`src/rtl/bk_pulse_monitor.sv`:
```
// ---------------------------------------------------------------------------
// bk_pulse_monitor
//   Two-channel breakdown feedback monitor. Each raw feedback line is
//   synchronized, glitch-filtered and its high width measured. Accepted
//   pulses are counted. Out-of-range widths and missing or stuck-high pulses
//   raise sticky faults, which are ORed into a registered alarm.
//
// Ports
//   i_clk_25m        25 MHz clock
//   i_rst_n          asynchronous active-low reset
//   i_bk_pulse[1:0]  raw feedback pulses, asynchronous, bit n = channel n
//   i_clr_fault      one-cycle pulse clearing all sticky faults
//   o_width0/1       last measured high width per channel
//   o_pulse_cnt0/1   accepted pulse count per channel (wraps)
//   o_valid[1:0]     one-cycle strobe when o_widthN updates
//   o_fault_width    sticky width-out-of-range fault per channel
//   o_fault_timeout  sticky missing-pulse / stuck-high fault per channel
//   o_alarm          registered OR of all fault bits
//
// Channel FSM
//   state    | meaning
//   ---------+--------------------------------------------------------------
//   ST_ARM   | after reset: wait for startup delay, then for a low level
//   ST_LOW   | filtered line low, waiting for a rising edge
//   ST_HIGH  | filtered line high, width counter running
// ---------------------------------------------------------------------------
module bk_pulse_monitor #(
    parameter int CNT_W          = 19,
    parameter int FILT           = 4,
    parameter int WIDTH_MIN      = 800,
    parameter int WIDTH_MAX      = 950,
    parameter int PERIOD_TIMEOUT = 300000
) (
    input  logic             i_clk_25m,
    input  logic             i_rst_n,
    input  logic [1:0]       i_bk_pulse,
    input  logic             i_clr_fault,
    output logic [CNT_W-1:0] o_width0,
    output logic [CNT_W-1:0] o_width1,
    output logic [15:0]      o_pulse_cnt0,
    output logic [15:0]      o_pulse_cnt1,
    output logic [1:0]       o_valid,
    output logic [1:0]       o_fault_width,
    output logic [1:0]       o_fault_timeout,
    output logic             o_alarm
);

    typedef enum logic [1:0] {ST_ARM, ST_LOW, ST_HIGH} state_t;

    localparam logic [3:0]       FILT_LAST = 4'(FILT - 1);
    // Synchronizer (2) plus filter (FILT) latency: by then the filtered level
    // reflects the pin as seen after reset.
    localparam logic [4:0]       ARM_CYC   = 5'(FILT + 2);
    localparam logic [CNT_W-1:0] W_MIN     = CNT_W'(WIDTH_MIN);
    localparam logic [CNT_W-1:0] W_MAX     = CNT_W'(WIDTH_MAX);
    localparam logic [CNT_W-1:0] T_MAX     = CNT_W'(PERIOD_TIMEOUT);

    logic [4:0]       start_q, start_d;
    logic             armed;
    logic             alarm_q, alarm_d;
    logic [1:0]       valid_all;
    logic [1:0]       fw_all;
    logic [1:0]       ft_all;
    logic [CNT_W-1:0] width_all [2];
    logic [15:0]      pcnt_all  [2];

    assign armed = (start_q == ARM_CYC);

    always_comb begin
        start_d = start_q;
        if (start_q != ARM_CYC) start_d = start_q + 5'd1;
        alarm_d = |{fw_all, ft_all};
    end

    always_ff @(posedge i_clk_25m or negedge i_rst_n) begin
        if (!i_rst_n) begin
            start_q <= '0;
            alarm_q <= 1'b0;
        end else begin
            start_q <= start_d;
            alarm_q <= alarm_d;
        end
    end

    for (genvar g = 0; g < 2; g++) begin : g_ch
        logic             sync1_q, sync1_d;
        logic             sync2_q, sync2_d;
        logic             filt_q, filt_d;
        logic [3:0]       fcnt_q, fcnt_d;
        state_t           state_q, state_d;
        logic [CNT_W-1:0] wcnt_q, wcnt_d;
        logic [CNT_W-1:0] tcnt_q, tcnt_d;
        logic             done_q, done_d;
        logic             valid_q, valid_d;
        logic [CNT_W-1:0] width_q, width_d;
        logic [15:0]      pcnt_q, pcnt_d;
        logic             fw_q, fw_d;
        logic             ft_q, ft_d;
        logic             rise_acc;
        logic             width_bad;
        logic             hit_t;

        always_comb begin
            sync1_d = i_bk_pulse[g];
            sync2_d = sync1_q;

            // The filtered level flips on the FILT-th consecutive differing
            // sample; any agreeing sample restarts the run.
            filt_d = filt_q;
            fcnt_d = '0;
            if (sync2_q != filt_q) begin
                if (fcnt_q == FILT_LAST) filt_d = sync2_q;
                else                     fcnt_d = fcnt_q + 4'd1;
            end

            state_d  = state_q;
            wcnt_d   = wcnt_q;
            done_d   = 1'b0;
            rise_acc = 1'b0;
            case (state_q)
                ST_ARM: begin
                    if (armed && !filt_q) state_d = ST_LOW;
                end
                ST_LOW: begin
                    if (filt_q) begin
                        state_d  = ST_HIGH;
                        wcnt_d   = CNT_W'(1);
                        rise_acc = 1'b1;
                    end
                end
                ST_HIGH: begin
                    if (!filt_q) begin
                        state_d = ST_LOW;
                        done_d  = 1'b1;
                    end else if (wcnt_q != '1) begin
                        wcnt_d = wcnt_q + CNT_W'(1);
                    end
                end
                default: state_d = ST_ARM;
            endcase

            // Width counter holds through LOW, so it is still valid the
            // cycle after the falling edge when the result is published.
            valid_d   = done_q;
            width_d   = done_q ? wcnt_q : width_q;
            pcnt_d    = done_q ? (pcnt_q + 16'd1) : pcnt_q;
            width_bad = done_q && ((wcnt_q < W_MIN) || (wcnt_q > W_MAX));

            hit_t = 1'b0;
            if (i_clr_fault || rise_acc) begin
                tcnt_d = '0;
            end else begin
                tcnt_d = (tcnt_q != T_MAX) ? (tcnt_q + CNT_W'(1)) : tcnt_q;
                hit_t  = (tcnt_d == T_MAX);
            end

            // A set in the same cycle as a clear must survive.
            fw_d = (fw_q & ~i_clr_fault) | width_bad;
            ft_d = (ft_q & ~i_clr_fault) | hit_t;
        end

        always_ff @(posedge i_clk_25m or negedge i_rst_n) begin
            if (!i_rst_n) begin
                sync1_q <= 1'b0;
                sync2_q <= 1'b0;
                filt_q  <= 1'b0;
                fcnt_q  <= '0;
                state_q <= ST_ARM;
                wcnt_q  <= '0;
                tcnt_q  <= '0;
                done_q  <= 1'b0;
                valid_q <= 1'b0;
                width_q <= '0;
                pcnt_q  <= '0;
                fw_q    <= 1'b0;
                ft_q    <= 1'b0;
            end else begin
                sync1_q <= sync1_d;
                sync2_q <= sync2_d;
                filt_q  <= filt_d;
                fcnt_q  <= fcnt_d;
                state_q <= state_d;
                wcnt_q  <= wcnt_d;
                tcnt_q  <= tcnt_d;
                done_q  <= done_d;
                valid_q <= valid_d;
                width_q <= width_d;
                pcnt_q  <= pcnt_d;
                fw_q    <= fw_d;
                ft_q    <= ft_d;
            end
        end

        assign valid_all[g] = valid_q;
        assign fw_all[g]    = fw_q;
        assign ft_all[g]    = ft_q;
        assign width_all[g] = width_q;
        assign pcnt_all[g]  = pcnt_q;
    end

    assign o_width0        = width_all[0];
    assign o_width1        = width_all[1];
    assign o_pulse_cnt0    = pcnt_all[0];
    assign o_pulse_cnt1    = pcnt_all[1];
    assign o_valid         = valid_all;
    assign o_fault_width   = fw_all;
    assign o_fault_timeout = ft_all;
    assign o_alarm         = alarm_q;

endmodule

```
`config.mk`:
```
export PLATFORM = asap7
export DESIGN_NAME = bk_pulse_monitor
export DESIGN_NICKNAME = d
export VERILOG_FILES = /design/src/rtl/bk_pulse_monitor.sv
export SDC_FILE = /design/constraint.sdc
export NUM_CORES = 1
export LEC_CHECK = 0
export ABC_CLOCK_PERIOD_IN_PS = 1440
export BUFFER_PORTS_ARGS = -buffer_cell BUFx2_ASAP7_75t_R
export CORE_ASPECT_RATIO = 0.8
export CORE_MARGIN = 1.2
export CORE_UTILIZATION = 25
export CORNER = WC
export DETAILED_ROUTE_END_ITERATION = 8
export PLACE_DENSITY_LB_ADDON = 0.05
export SLEW_MARGIN = 25
export SYNTH_ARGS = -nofsm -noshare
export SYNTH_HDL_FRONTEND = slang
export SYNTH_SLANG_ARGS = --single-unit
```
`constraint.sdc`:
```
# times in ps, capacitances in fF
create_clock -name i_clk_25m -period 1440 [get_ports i_clk_25m]
set_clock_uncertainty 10 [all_clocks]
set_input_delay 288 -clock i_clk_25m [delete_from_list [all_inputs] [get_ports i_clk_25m]]
set_output_delay 288 -clock i_clk_25m [all_outputs]
set_load 3 [all_outputs]
```
# Word-level counts from Yosys, hierarchy flattened

Cells that the tools add are included.
W data, S select, Z words.

Bits in read-only memories: 0
Latch bits: 0
Output and inout bits: 77
Memories: 0
Bits in writable memories: 0
Register bits after elaboration: 178
Input port bits: 5
Logic and storage cells: 131

Shift operators: 0
Equality and inequality tests: 26
Magnitude comparators: 4
Bitwise gates (word level): 9
$mul: 0
Add/subtract/negate cells: 9
Div/mod/pow operators: 0
Multiplexer cells: 34
Reductions and logical operators: 21

Operator list:

| cell                    | number |
|---|---|
| $mux W19                | 10 |
| $add A19 B1 Y19 const B | 4 |
| $ne A19 B19 Y1 const B  | 4 |
| $pmux W19 S2            | 2 |
| $eq A19 B19 Y1 const B  | 2 |
| $gt A19 B10 Y1 const B  | 2 |
| $lt A19 B10 Y1 const B  | 2 |
| $add A16 B1 Y16 const B | 2 |
| $ne A2 B2 Y1 const B    | 10 |
| $mux W4                 | 4 |
| $mux W2                 | 6 |
| $pmux W2 S3             | 2 |
| $mux W1                 | 10 |
| $add A4 B1 Y4 const B   | 2 |
| $eq A4 B2 Y1 const B    | 2 |
| $reduce_and A4 Y1       | 2 |
| $reduce_and A3 Y1       | 2 |
| $add A5 B1 Y5 const B   | 1 |
| $eq A5 B3 Y1 const B    | 1 |
| $ne A5 B3 Y1 const B    | 1 |
| $and A1 B1 Y1           | 4 |
| $eq A2 B1 Y1 const B    | 2 |
| $eq A2 B2 Y1 const B    | 2 |
| $logic_and A1 B1 Y1     | 4 |
| 9 further kinds         | 20 |

# Longest topological paths before layout

Gate-level depths: netlist (run 1).

Depth in word-level cells: 5
Mapped depth: 9
Gate-level depth less buffers: 6

# Least setup slack after synthesis (run 1)

Ideal clock, no wire load.

Path kind: register -> register
Start: register g_ch[1].tcnt_q[0]
End: register g_ch[1].ft_q
Cell stages (with the launch flop): 10
Buffers on the path: 3
Clock period less this slack: 581.8 ps
Setup time: 33.3 ps
Required time: 1,396.7 ps
Arrival: 538.5 ps
Setup slack: 858.2 ps
Cell sequence: DFFASRHQNx1 OR5x1 BUFx2 OR4x1 OR3x1 BUFx2 NAND2x1 AND5x1 AO32x1 BUFx2

Cells in the longest elaborated chain, start to end: 5
Elaborated cells on any way between the ends: 6
Classes of those cells: add/sub (1); eq/ne (2); mux (2); bitwise (1)

Ends and longest elaborated chain:

| what                                              | line | source |
|---|---|---|
| from (decl)                                       | 92   | `logic [CNT_W-1:0] tcnt_q, tcnt_d;` |
| from (signal assigned)                            | 184  | `tcnt_q <= tcnt_d;` |
| $add A19 B1 Y19 or $ne A19 B19 Y1 (tied branches) | 153  | `tcnt_d = (tcnt_q != T_MAX) ? (tcnt_q + CNT_W'(1)) : tcnt_q;` |
| $mux W19 *                                        | 153  |  |
| $eq A19 B19 Y1 *                                  | 154  | `hit_t = (tcnt_d == T_MAX);` |
| $mux W1 *                                         | 150  | `if (i_clr_fault \|\| rise_acc) begin` |
| $or A1 B1 Y1 *                                    | 159  | `ft_d = (ft_q & ~i_clr_fault) \| hit_t;` |
| via g_ch[1].ft_d                                  | 98   | `logic ft_q, ft_d;` |
| to (signal assigned)                              | 190  | `ft_q <= ft_d;` |
| to (decl)                                         | 98   |  |

Mark *: on every way through the listed nets, which the timed path passes. The rest lies on a longest branch.
A chain may end at the register's enable or synchronous reset.

# Worst setup path in the final report (run 1)

Start: register g_ch[0].pcnt_q[0], in the netlist o_pulse_cnt0[0]
End: output port o_pulse_cnt0[0]

RTL lines:

| what                   | line | source |
|---|---|---|
| from (decl)            | 96   | `logic [15:0] pcnt_q, pcnt_d;` |
| from (signal assigned) | 188  | `pcnt_q <= pcnt_d;` |
| to (decl)              | 40   | `output logic [15:0] o_pulse_cnt0,` |

No word-level cell between the ends.

==> results of run 1 <==
-- metrics by stage --
step           util [%]  hold WS, ps  std cells  worst slack (ps)
2_1_floorplan         -         57.2       1031               858
3_3_place_gp       28.7         57.5       1262               848
3_5_place_dp       28.7         57.7       1262               842
4_1_cts            30.2         57.6       1294               820
5_1_grt            30.3         60.0       1296               810
6_report           30.3         57.3       1296               830
-- synth_stat cells, drive strengths merged --
library cell and count:
DFFASRHQN 178, INV 142, NAND2 55, AND3 54, AND2 52, OA21 50, OR3 47, BUF 43
XNOR2 36, OAI21 33, NOR2 20, AO21 19, XOR2 19, OR2 18, OR4 17, AND4 12
AND5 10, OA211 10, OR5 10, AOI21 9, NOR3 7, AO32 5, AOI211 2, OA31 2
AO31 1, NAND3 1, OAI22 1, TIEHI 1
-- placed cells by master (no fill, tap or decap), drive strengths merged --
cell,Yosys,routed
NAND2,55,55
OA21,50,50
AO21,19,19
AND2,52,52
CKINVDC,0,1
DFFASRHQN,178,178
OA211,10,10
INV,142,150
AND4,12,12
BUF,43,113
NOR2,20,20
OAI22,1,1
XOR2,19,19
OR4,17,17
OR2,18,18
OR5,10,10
AO31,1,1
NAND3,1,1
AOI21,9,9
AND5,10,10
OAI21,33,33
AND3,54,54
OA31,2,2
AOI211,2,2
NOR3,7,7
XNOR2,36,36
TIEHI,1,178
OR3,47,47
AO32,5,5
-- report_power, final --
group / internal (mW) / switching, mW
Sequential: 0.117 / 0.0186
Combinational: 0.0606 / 0.0687
Clock: 0.0762 / 0.0495
-- sequential cells by signal, indices dropped and copies added, names as in the netlist, 4 cells and up --
signal	count
o_pulse_cnt1	16
o_width1	19
o_pulse_cnt0	16
o_width0	19
start_q	5
g_ch.wcnt_q	38
g_ch.tcnt_q	38
g_ch.fcnt_q	8
g_ch.state_q	4
-- final timing paths --
| kind | from | to | slack (ps) | cells after the start |
|---|---|---|---|---|
| setup / recovery | o_pulse_cnt0[0] | o_pulse_cnt0[0] | 830 | 2 |
| max in group asynchronous | i_rst_n | o_width1[14] | 1028 | 4 |
| setup reg to reg | g_ch[0].done_q | o_pulse_cnt0[15] | 845 | 6 |
| min in group asynchronous | i_rst_n | g_ch[0].tcnt_q[9] | 167 | 1 |
| hold / removal | g_ch[0].sync1_q | g_ch[0].sync2_q | 57 | 1 |
| hold reg to reg | g_ch[0].sync1_q | g_ch[0].sync2_q | 57 | 1 |
-- final cells by class --
class / count / area [um2]
Fill cell: 2441 / 352
Sequential cell: 178 / 67.5
Multi-Input combinational cell: 490 / 51.5
Tie cell: 178 / 7.79
Timing Repair Buffer: 90 / 7.25
Clock buffer: 23 / 6.37
Inverter: 142 / 6.21
Tap cell: 186 / 5.42
Clock inverter: 9 / 1.02
-- kinds of logic after synthesis --
group | after synthesis | synth area share, %
other cells | 1 | 0.0341
xor+xnor | 55 | 6.89
flops | 178 | 52.5
simple gates | 303 | 21.9
compound gates | 132 | 11.4
buf+inv | 185 | 7.29
-- routing by layer --
layer,up-vias,global-route usage (%),share of wire [%]
M7,-,0,0
M6,0,0,0
M5,0,2.02,3.4
M4,89,1.79,4.5
M3,230,8.77,42
M2,4727,13.9,50
M1,3077,-,-
==> impl_metrics.tcl, run 1 <==
set metrics [dict create \
    status "finished, final reports clean" \
    rsz0062_at_grt "no" \
    hold_viol_final 0 \
    slew_headroom_pct 32.8 \
    antennaDiodeCount 0 \
    hold_class "reg2reg" \
    synthCells 854 \
    cts.sinks 178 \
    clkTransAtPathRegs_ps 21 \
    dr_wl_m3_um 1130 \
    drc_errors 0 \
    clock_latency_ps 120 \
    pin_count 82 \
    path_class "reg2out" \
    cts_htree_levels 4 \
    start_util_pct 25.4 \
    ctsResizeCount 0 \
    clockRootBuffer "BUFx8" \
    syn_area_um2 128 \
    syn2layout_area_growth_pct 19.2 \
    place_congestion 0.537 \
    start_kind "flip-flop" \
    yosys-top-cells-area "DFFASRHQNx1 53%, INVx1 4.8%, XNOR2x2 4.2%, OA21x2 4.0%, NAND2x1 3.7%" \
    hold_buffers 0 \
    cts_buffers 17 \
    path_buf_inv 2 \
    final_area_um2 153 \
    drive_gt1_share_pct 27.7 \
    power_mw 0.392 \
    ys_seq_area_share_pct 52.5 \
    dr_total_vias 8123 \
    core_area_um2 505 \
    drtAntennaViolNets 0 \
    hpwlAfterDp_um 1900 \
    grt_max_degree 69 \
    wl_m4_um 121 \
    crit_path_end_kind "primary output" \
    synth_area_leader_cell "DFFASRHQNx1" \
    grt-ovfl-total 0 \
    postCtsSetupBuffers 0 \
    fp-row-count 74 \
    drv_slew 0 \
    clock_path_buffers 2 \
    period_share_pct 42.4 \
    drt_wl_total_um 2680 \
    wl_per_cell_um 2.06 \
    syn_avg_cell_area_um2 0.150 \
    die_h_um 22.7 \
    die_w_um 27.7 \
    drt_iter0_markers 157 \
    finalCriticalPeriod_ps 610 \
    path_delay_family "flip-flops" \
    avgViaCountPerCell 6.27 \
    grt_pass1_wl_um 4100 \
    cts_tree "built" \
    final.setup.tns_ps 0 \
    cpPeakStageDelay_ps 107 \
    die_area_um2 629 \
    cp.required_ps 1142 \
    dpl-instance-area_um2 145 \
    grt_pass1_vias 7250 \
    nNetsFinal 1102 \
    setup_violations 0 \
    peakVddDrop_mv 0.975 \
    first_pass_iters 4 \
    grtUsageTotal_pct 5.33 \
    ys_ff_latch 178 \
    power_density_mw_per_mm2 2560 \
    synth_top_area_share_pct 52.5 \
    cap_violations 0 \
    p_leak_nw 1560 \
    fmax_mhz 1640 \
    crit_arrival_ps 312 \
    worst_slew_pin_slew_ps 215 \
    crit_fanout 4 \
    ys_warn_count 1 \
    synth_cell_types 30 \
    slowest_stage "DFFASRHQNx1" \
    io_buffer_count 81 \
    crit_chain "INVx1, BUFx2" \
    drt-m2-wl_um 1330 \
]
(Power assumes the default switching activity.)
==> inputs of run 2 (changes only) <==
- ABC_AREA: not set -> 1
- ABC_CLOCK_PERIOD_IN_PS: 1440 -> 544
- clock period: 1440 -> 544 ps (I/O delays scaled with it)
==> run 2 against run 1 <==
Against the previous run:
- synthesized cell count rose by 21%
- total power rose by 110%
- final cell count rose by 20%
- first-iteration DRC count rose by 31%
- synthesized area rose by 13%
- die area rose by 11%
- flip-flop and latch count did not move
- largest power group is now clock
==> impl_metrics.tcl, run 2 <==
set metrics [dict create \
    status "finished, final reports clean" \
    clock_latency_ps 123 \
    synth_top_area_share_pct 46.7 \
    synth_cell_types 39 \
    antennaDiodeCount 0 \
    post-synth-top-count-cell "INVx1" \
    final.setup.tns_ps 0 \
    clock_path_buffers 2 \
    yosys-top-cells-area "DFFASRHQNx1 47%, NOR2x1 7.8%, XOR2x2 6.7%, AO21x1 5.6%, INVx1 5.4%" \
    top_regs "g_ch.tcnt_q x38, g_ch.wcnt_q x38" \
    synth_flop_cell "DFFASRHQNx1" \
    grtUsageTotal_pct 5.55 \
    cts_buffers 17 \
    syn_area_um2 144 \
    utilization_pct 30.4 \
    hold_viol_final 0 \
    place_congestion 0.534 \
    worst_slew_pin_slew_ps 199 \
    crit_path_end_kind "flip-flop" \
    avgViaCountPerCell 6.06 \
    final_area_um2 174 \
    ys_ff_latch 178 \
    postSynth.asyncResetShare_pct 100 \
    power_mw 0.823 \
    drt_iter0_markers 205 \
    cp.required_ps 615 \
    grt_pass1_wl_um 4810 \
    setup_slack_ps 30.4 \
    syn_avg_cell_area_um2 0.140 \
    grt-ovfl-total 0 \
    drv_slew 0 \
    setup_violations 0 \
    power_density_mw_per_mm2 4740 \
    swShare_pct 36.6 \
    cts.sinks 178 \
    crit_fanout 7 \
    hold_path_depth 2 \
    cts_tree "built" \
    wl_per_cell_um 2.00 \
    start_util_pct 25.3 \
    first_pass_iters 4 \
    fp-row-count 79 \
    fmax_mhz 1950 \
    core_area_um2 571 \
    nNetsFinal 1343 \
    path_class "reg2reg" \
    drt_wl_total_um 3090 \
    dp_cells 1507 \
    finalCriticalPeriod_ps 514 \
    syn2layout_area_growth_pct 20.1 \
    clockRootBuffer "BUFx8" \
    p_sw_mw 0.302 \
    netlist_top_cells_count "179 x INVx1, 178 x DFFASRHQNx1, 129 x NOR2x1" \
    drc_errors 0 \
    cap_violations 0 \
    die_h_um 23.9 \
    crit_arrival_ps 584 \
    mostFrequentLayoutCells "179 x INVx1, 178 x DFFASRHQNx1, 178 x TIEHIx1" \
    grt_pass1_vias 8694 \
    ys_seq_area_share_pct 46.7 \
    rr_worst_depth 10 \
    layout_commonest_cell "INVx1" \
    synthCells 1035 \
    rsz0062_at_grt "no" \
    drive_gt1_share_pct 23.8 \
    reg2reg_slack_ps 30 \
    die_area_um2 700 \
    clkTransAtPathRegs_ps 22 \
    pwr-share-seq_pct 30.3 \
    dpl-instance-area_um2 165 \
    dr_total_vias 9380 \
    start_kind "flip-flop" \
    cts_htree_levels 4 \
    die_w_um 29.3 \
    final_cell_count_no_fill 1549 \
    clkPwrFrac_pct 41.5 \
    slew_headroom_pct 37.8 \
    p_int_mw 0.520 \
    hold_class "in2reg" \
    dp_slack_ps 21.4 \
    io_buffer_count 81 \
    p_comb_share_pct 28.1 \
    hold_slack_ps 17.5 \
    synth_area_leader_cell "DFFASRHQNx1" \
    pin_count 82 \
    grt_max_degree 62 \
    drtAntennaViolNets 0 \
    p_leak_nw 1900 \
    hpwlAfterDp_um 2300 \
    period_share_pct 94.4 \
    peakVddDrop_mv 2.29 \
    ys_warn_count 1 \
]
[run 2: changes by cell type in the layout (fill, tap and decap cells not counted), moves of 22 or more]
cell / previous run / this run
OAI21x1: 33 / 55
INVx1: 142 / 179
NOR2x1: 20 / 129
BUFx2: 86 / 129
NAND2x1: 55 / 77
OR3x1: 47 / 23
OA21x2: 50 / 8
XOR2x2: 19 / 60
XNOR2x2: 34 / 2
AO21x1: 19 / 92
[run 2: cells by family (layout without fill, tap and decap cells)]
group,after synthesis,in the layout,synth area share (%)
buffers and inverters,216,354,7.62
xor gates and xnor gates,62,62,6.88
other,1,178,0.0303
AOI/OAI and AO/OA,183,183,12.9
and+or+nand+nor,395,396,25.8
DFF,178,178,46.7
[run 2: area by class of cell]
class,count,area [um2]
clock buffers,24,6.65
flip-flops and latches,178,67.5
repair buffers,140,10.7
tie cells,178,7.79
multi-input cells,641,66.1
inverters,182,8.06
clock inverters,8,0.948
well taps,198,5.77
fillers,2813,398
[run 2: path summary, 6_finish.rpt]
check / to / startpoint
max: g_ch[0].ft_q / g_ch[0].tcnt_q[1]
min: g_ch[1].fw_q / i_clr_fault
max reg2reg: g_ch[0].ft_q / g_ch[0].tcnt_q[1]
min reg2reg: g_ch[1].sync2_q / g_ch[1].sync1_q
max in group asynchronous: g_ch[0].wcnt_q[2] / i_rst_n
min in group asynchronous: g_ch[1].tcnt_q[8] / i_rst_n
[run 2: layer usage]
metal  share of wire, %  track usage, %  wire length, um
M7                    0               0                0
M6                    0               0                0
M5                  3.6            2.15              112
M4                  3.1            1.40               96
M3                   44            9.96             1370
M2                   49            13.8             1510
[run 2: what timing repair did]
action / in CTS / in global routing
gates resized for setup: 0 / 1
setup buffers: 0 / 4
hold endpoints to repair: 11 / 0
hold buffers: 5 / 0
endpoints found under the setup margin: 0 / 6
[run 2: worst max-delay path: stages (launching register included)]
cell	delay, ps
DFFASRHQNx1	107
NOR2x1	33
NAND2x1	30
NOR2x1	49
AND3x1	75
NAND2x1	37
XOR2x2	63
NAND2x1	17
NOR2x1	20
NAND2x1	17
OAI21x1	18
[run 2: power groups by stage]
stage / clock, mW / sequential (mW) / combinational [mW]
6_report: 0.342 / 0.250 / 0.232
4_1_cts: 0.352 / 0.250 / 0.231
5_1_grt: 0.362 / 0.252 / 0.247
2_1_floorplan: 0 / 0.253 / 0.188
3_3_place_gp: 0 / 0.254 / 0.230
3_5_place_dp: 0 / 0.254 / 0.230
==> inputs of run 3 (changes only) <==
- CTS_BUF_LIST: not set -> BUFx16f_ASAP7_75t_R
- MAX_ROUTING_LAYER: not set -> M5
==> run 3 against run 2 <==
Against the previous run:
- flip-flop and latch count unchanged
- sequential share of layout area up 0.37 points
- worst setup slack better by 1.2 ps
- highest routed layer unchanged
- first-iteration DRC count down 18%
- via count down 1.1%
- largest power group unchanged
- critical endpoint is now g_ch[1].wcnt_q[11]
- cell area down 0.93%
- die area unchanged
- non-clock buffer count down 5
==> impl_metrics.tcl, run 3 (synthesis gave the netlist of run 2 again) <==
set metrics [dict create \
    status "finished, final reports clean" \
    path_class "reg2reg" \
    io_buffer_count 81 \
    top_usage_layer "M2" \
    peakVddDrop_mv 2.78 \
    hold_viol_final 0 \
    cts.sinks 178 \
    clkPwrFrac_pct 38.6 \
    p_int_mw 0.484 \
    multi_input_area_um2 66.0 \
    place_congestion 0.573 \
    cts_tree "built" \
    cts_buffers 17 \
    power_mw 0.781 \
    drive_gt1_share_pct 23.3 \
    grt_util_m2_pct 13.8 \
    crit_start "g_ch[1].wcnt_q[0]" \
    cap_violations 0 \
    drtAntennaViolNets 0 \
    top_regs "g_ch.tcnt_q x38, g_ch.wcnt_q x38" \
    n_fill_cell 2842 \
    grt_pass1_vias 8722 \
    nNetsFinal 1337 \
    hold_path_startpoint "i_bk_pulse[0]" \
    cts_htree_levels 4 \
    grt_max_degree 62 \
    drv_slew 0 \
    first_pass_iters 3 \
    p_comb_share_pct 29.4 \
    clkTransAtPathRegs_ps 18 \
    drt_iter0_markers 168 \
    setup_violations 0 \
    mostFrequentLayoutCells "181 x INVx1, 178 x DFFASRHQNx1, 178 x TIEHIx1" \
    wl_per_cell_um 2.00 \
    drt_wl_total_um 3090 \
    fp-row-count 79 \
    die_h_um 23.9 \
    grt_pass1_wl_um 4820 \
    layout_commonest_cell "INVx1" \
    worst_slew_pin_slew_ps 206 \
    crit_arrival_ps 552 \
    hold_class "in2reg" \
    grt-ovfl-total 0 \
    hpwlAfterDp_um 2300 \
    crit_fanout 9 \
    grt_util_m4_pct 1.40 \
    p_leak_nw 1870 \
    start_kind "flip-flop" \
    swShare_pct 37.7 \
    clockRootBuffer "BUFx16f" \
    period_share_pct 94.2 \
    finalCriticalPeriod_ps 512 \
    rsz0062_at_grt "no" \
    grtUsagem3_pct 10.0 \
    power_density_mw_per_mm2 4540 \
    slew_headroom_pct 35.6 \
    fmax_mhz 1950 \
    die_w_um 29.3 \
    dr_total_vias 9280 \
    crit_path_end_kind "flip-flop" \
    avgViaCountPerCell 6.01 \
    final_area_um2 172 \
    hold_buffers 0 \
    clock_latency_ps 90 \
    drc_errors 0 \
    grtUsageTotal_pct 7.21 \
    cp.required_ps 584 \
    dpl-instance-area_um2 165 \
    start_util_pct 25.3 \
    antennaDiodeCount 0 \
    pin_count 82 \
    syn2layout_area_growth_pct 19.0 \
    seq_area_um2 67.5 \
    core_area_um2 571 \
    r2r-start "g_ch[1].wcnt_q[0]" \
    utilization_pct 30.1 \
    pwr-share-seq_pct 32.0 \
    clock_path_buffers 2 \
    p_sw_mw 0.294 \
    die_area_um2 700 \
]
[run 3: per-layer routing]
metal,vias to the layer above,routed length (um)
M5,0,115
M6,0,0
M3,196,1370
M1,3655,-
M7,-,0
M4,90,96
M2,5339,1500
[run 3: stage by stage]
| step | cells | worst slack, ps | TNS (ps) | hold WS, ps |
|---|---|---|---|---|
| after floorplan | 1212 | -16.6 | -200 | 57.2 |
| after global placement | 1507 | 28.2 | 0 | 59.7 |
| after detailed placement | 1507 | 20.0 | 0 | 58.7 |
| after CTS | 1539 | 16.5 | 0 | 3.14 |
| after global routing | 1543 | 7.49 | 0 | 5.35 |
| final | 1543 | 31.6 | 0 | 12.4 |
[run 3: worst paths after layout]
check / cells after the start / slack (ps) / to
max: 12 / 32 / g_ch[1].wcnt_q[11]
min: 1 / 12 / g_ch[0].sync1_q
max reg2reg: 12 / 32 / g_ch[1].wcnt_q[11]
min reg2reg: 1 / 58 / g_ch[0].sync2_q
max in group asynchronous: 2 / 342 / g_ch[0].wcnt_q[2]
min in group asynchronous: 1 / 23 / g_ch[1].tcnt_q[8]
[run 3: power by group through the flow]
stage,combinational [mW],clock [mW],sequential (mW)
final,0.229,0.301,0.250
after global placement,0.230,0,0.254
after floorplan,0.188,0,0.253
after detailed placement,0.230,0,0.254
after global routing,0.246,0.320,0.252
after CTS,0.231,0.311,0.250
[run 3: worst max-delay path, stage by stage (launching register included)]
cell         delay (ps)
DFFASRHQNx1          85
OR3x1                42
NOR2x1               24
INVx1                30
NOR2x2               31
NAND2x2              27
NOR2x2               25
NAND2x2              26
NAND2x2              29
NAND2x2              49
BUFx2                56
NAND2x1              21
OAI21x1              14
[run 3: final cells by class]
type                    count  share of cell area, %
flip-flops and latches    178                   39.2
clock inverters            15                  0.568
tie cells                 178                   4.53
clock buffers              17                   3.17
multi-input cells         640                   38.4
repair buffers            135                   6.02
inverters                 182                   4.69
well taps                 198                   3.36
[run 3: what timing repair did]
action | 4_1_cts | 5_1_grt
resized for setup | 0 | 1
endpoints found under the setup margin | 0 | 4
setup buffers | 0 | 4
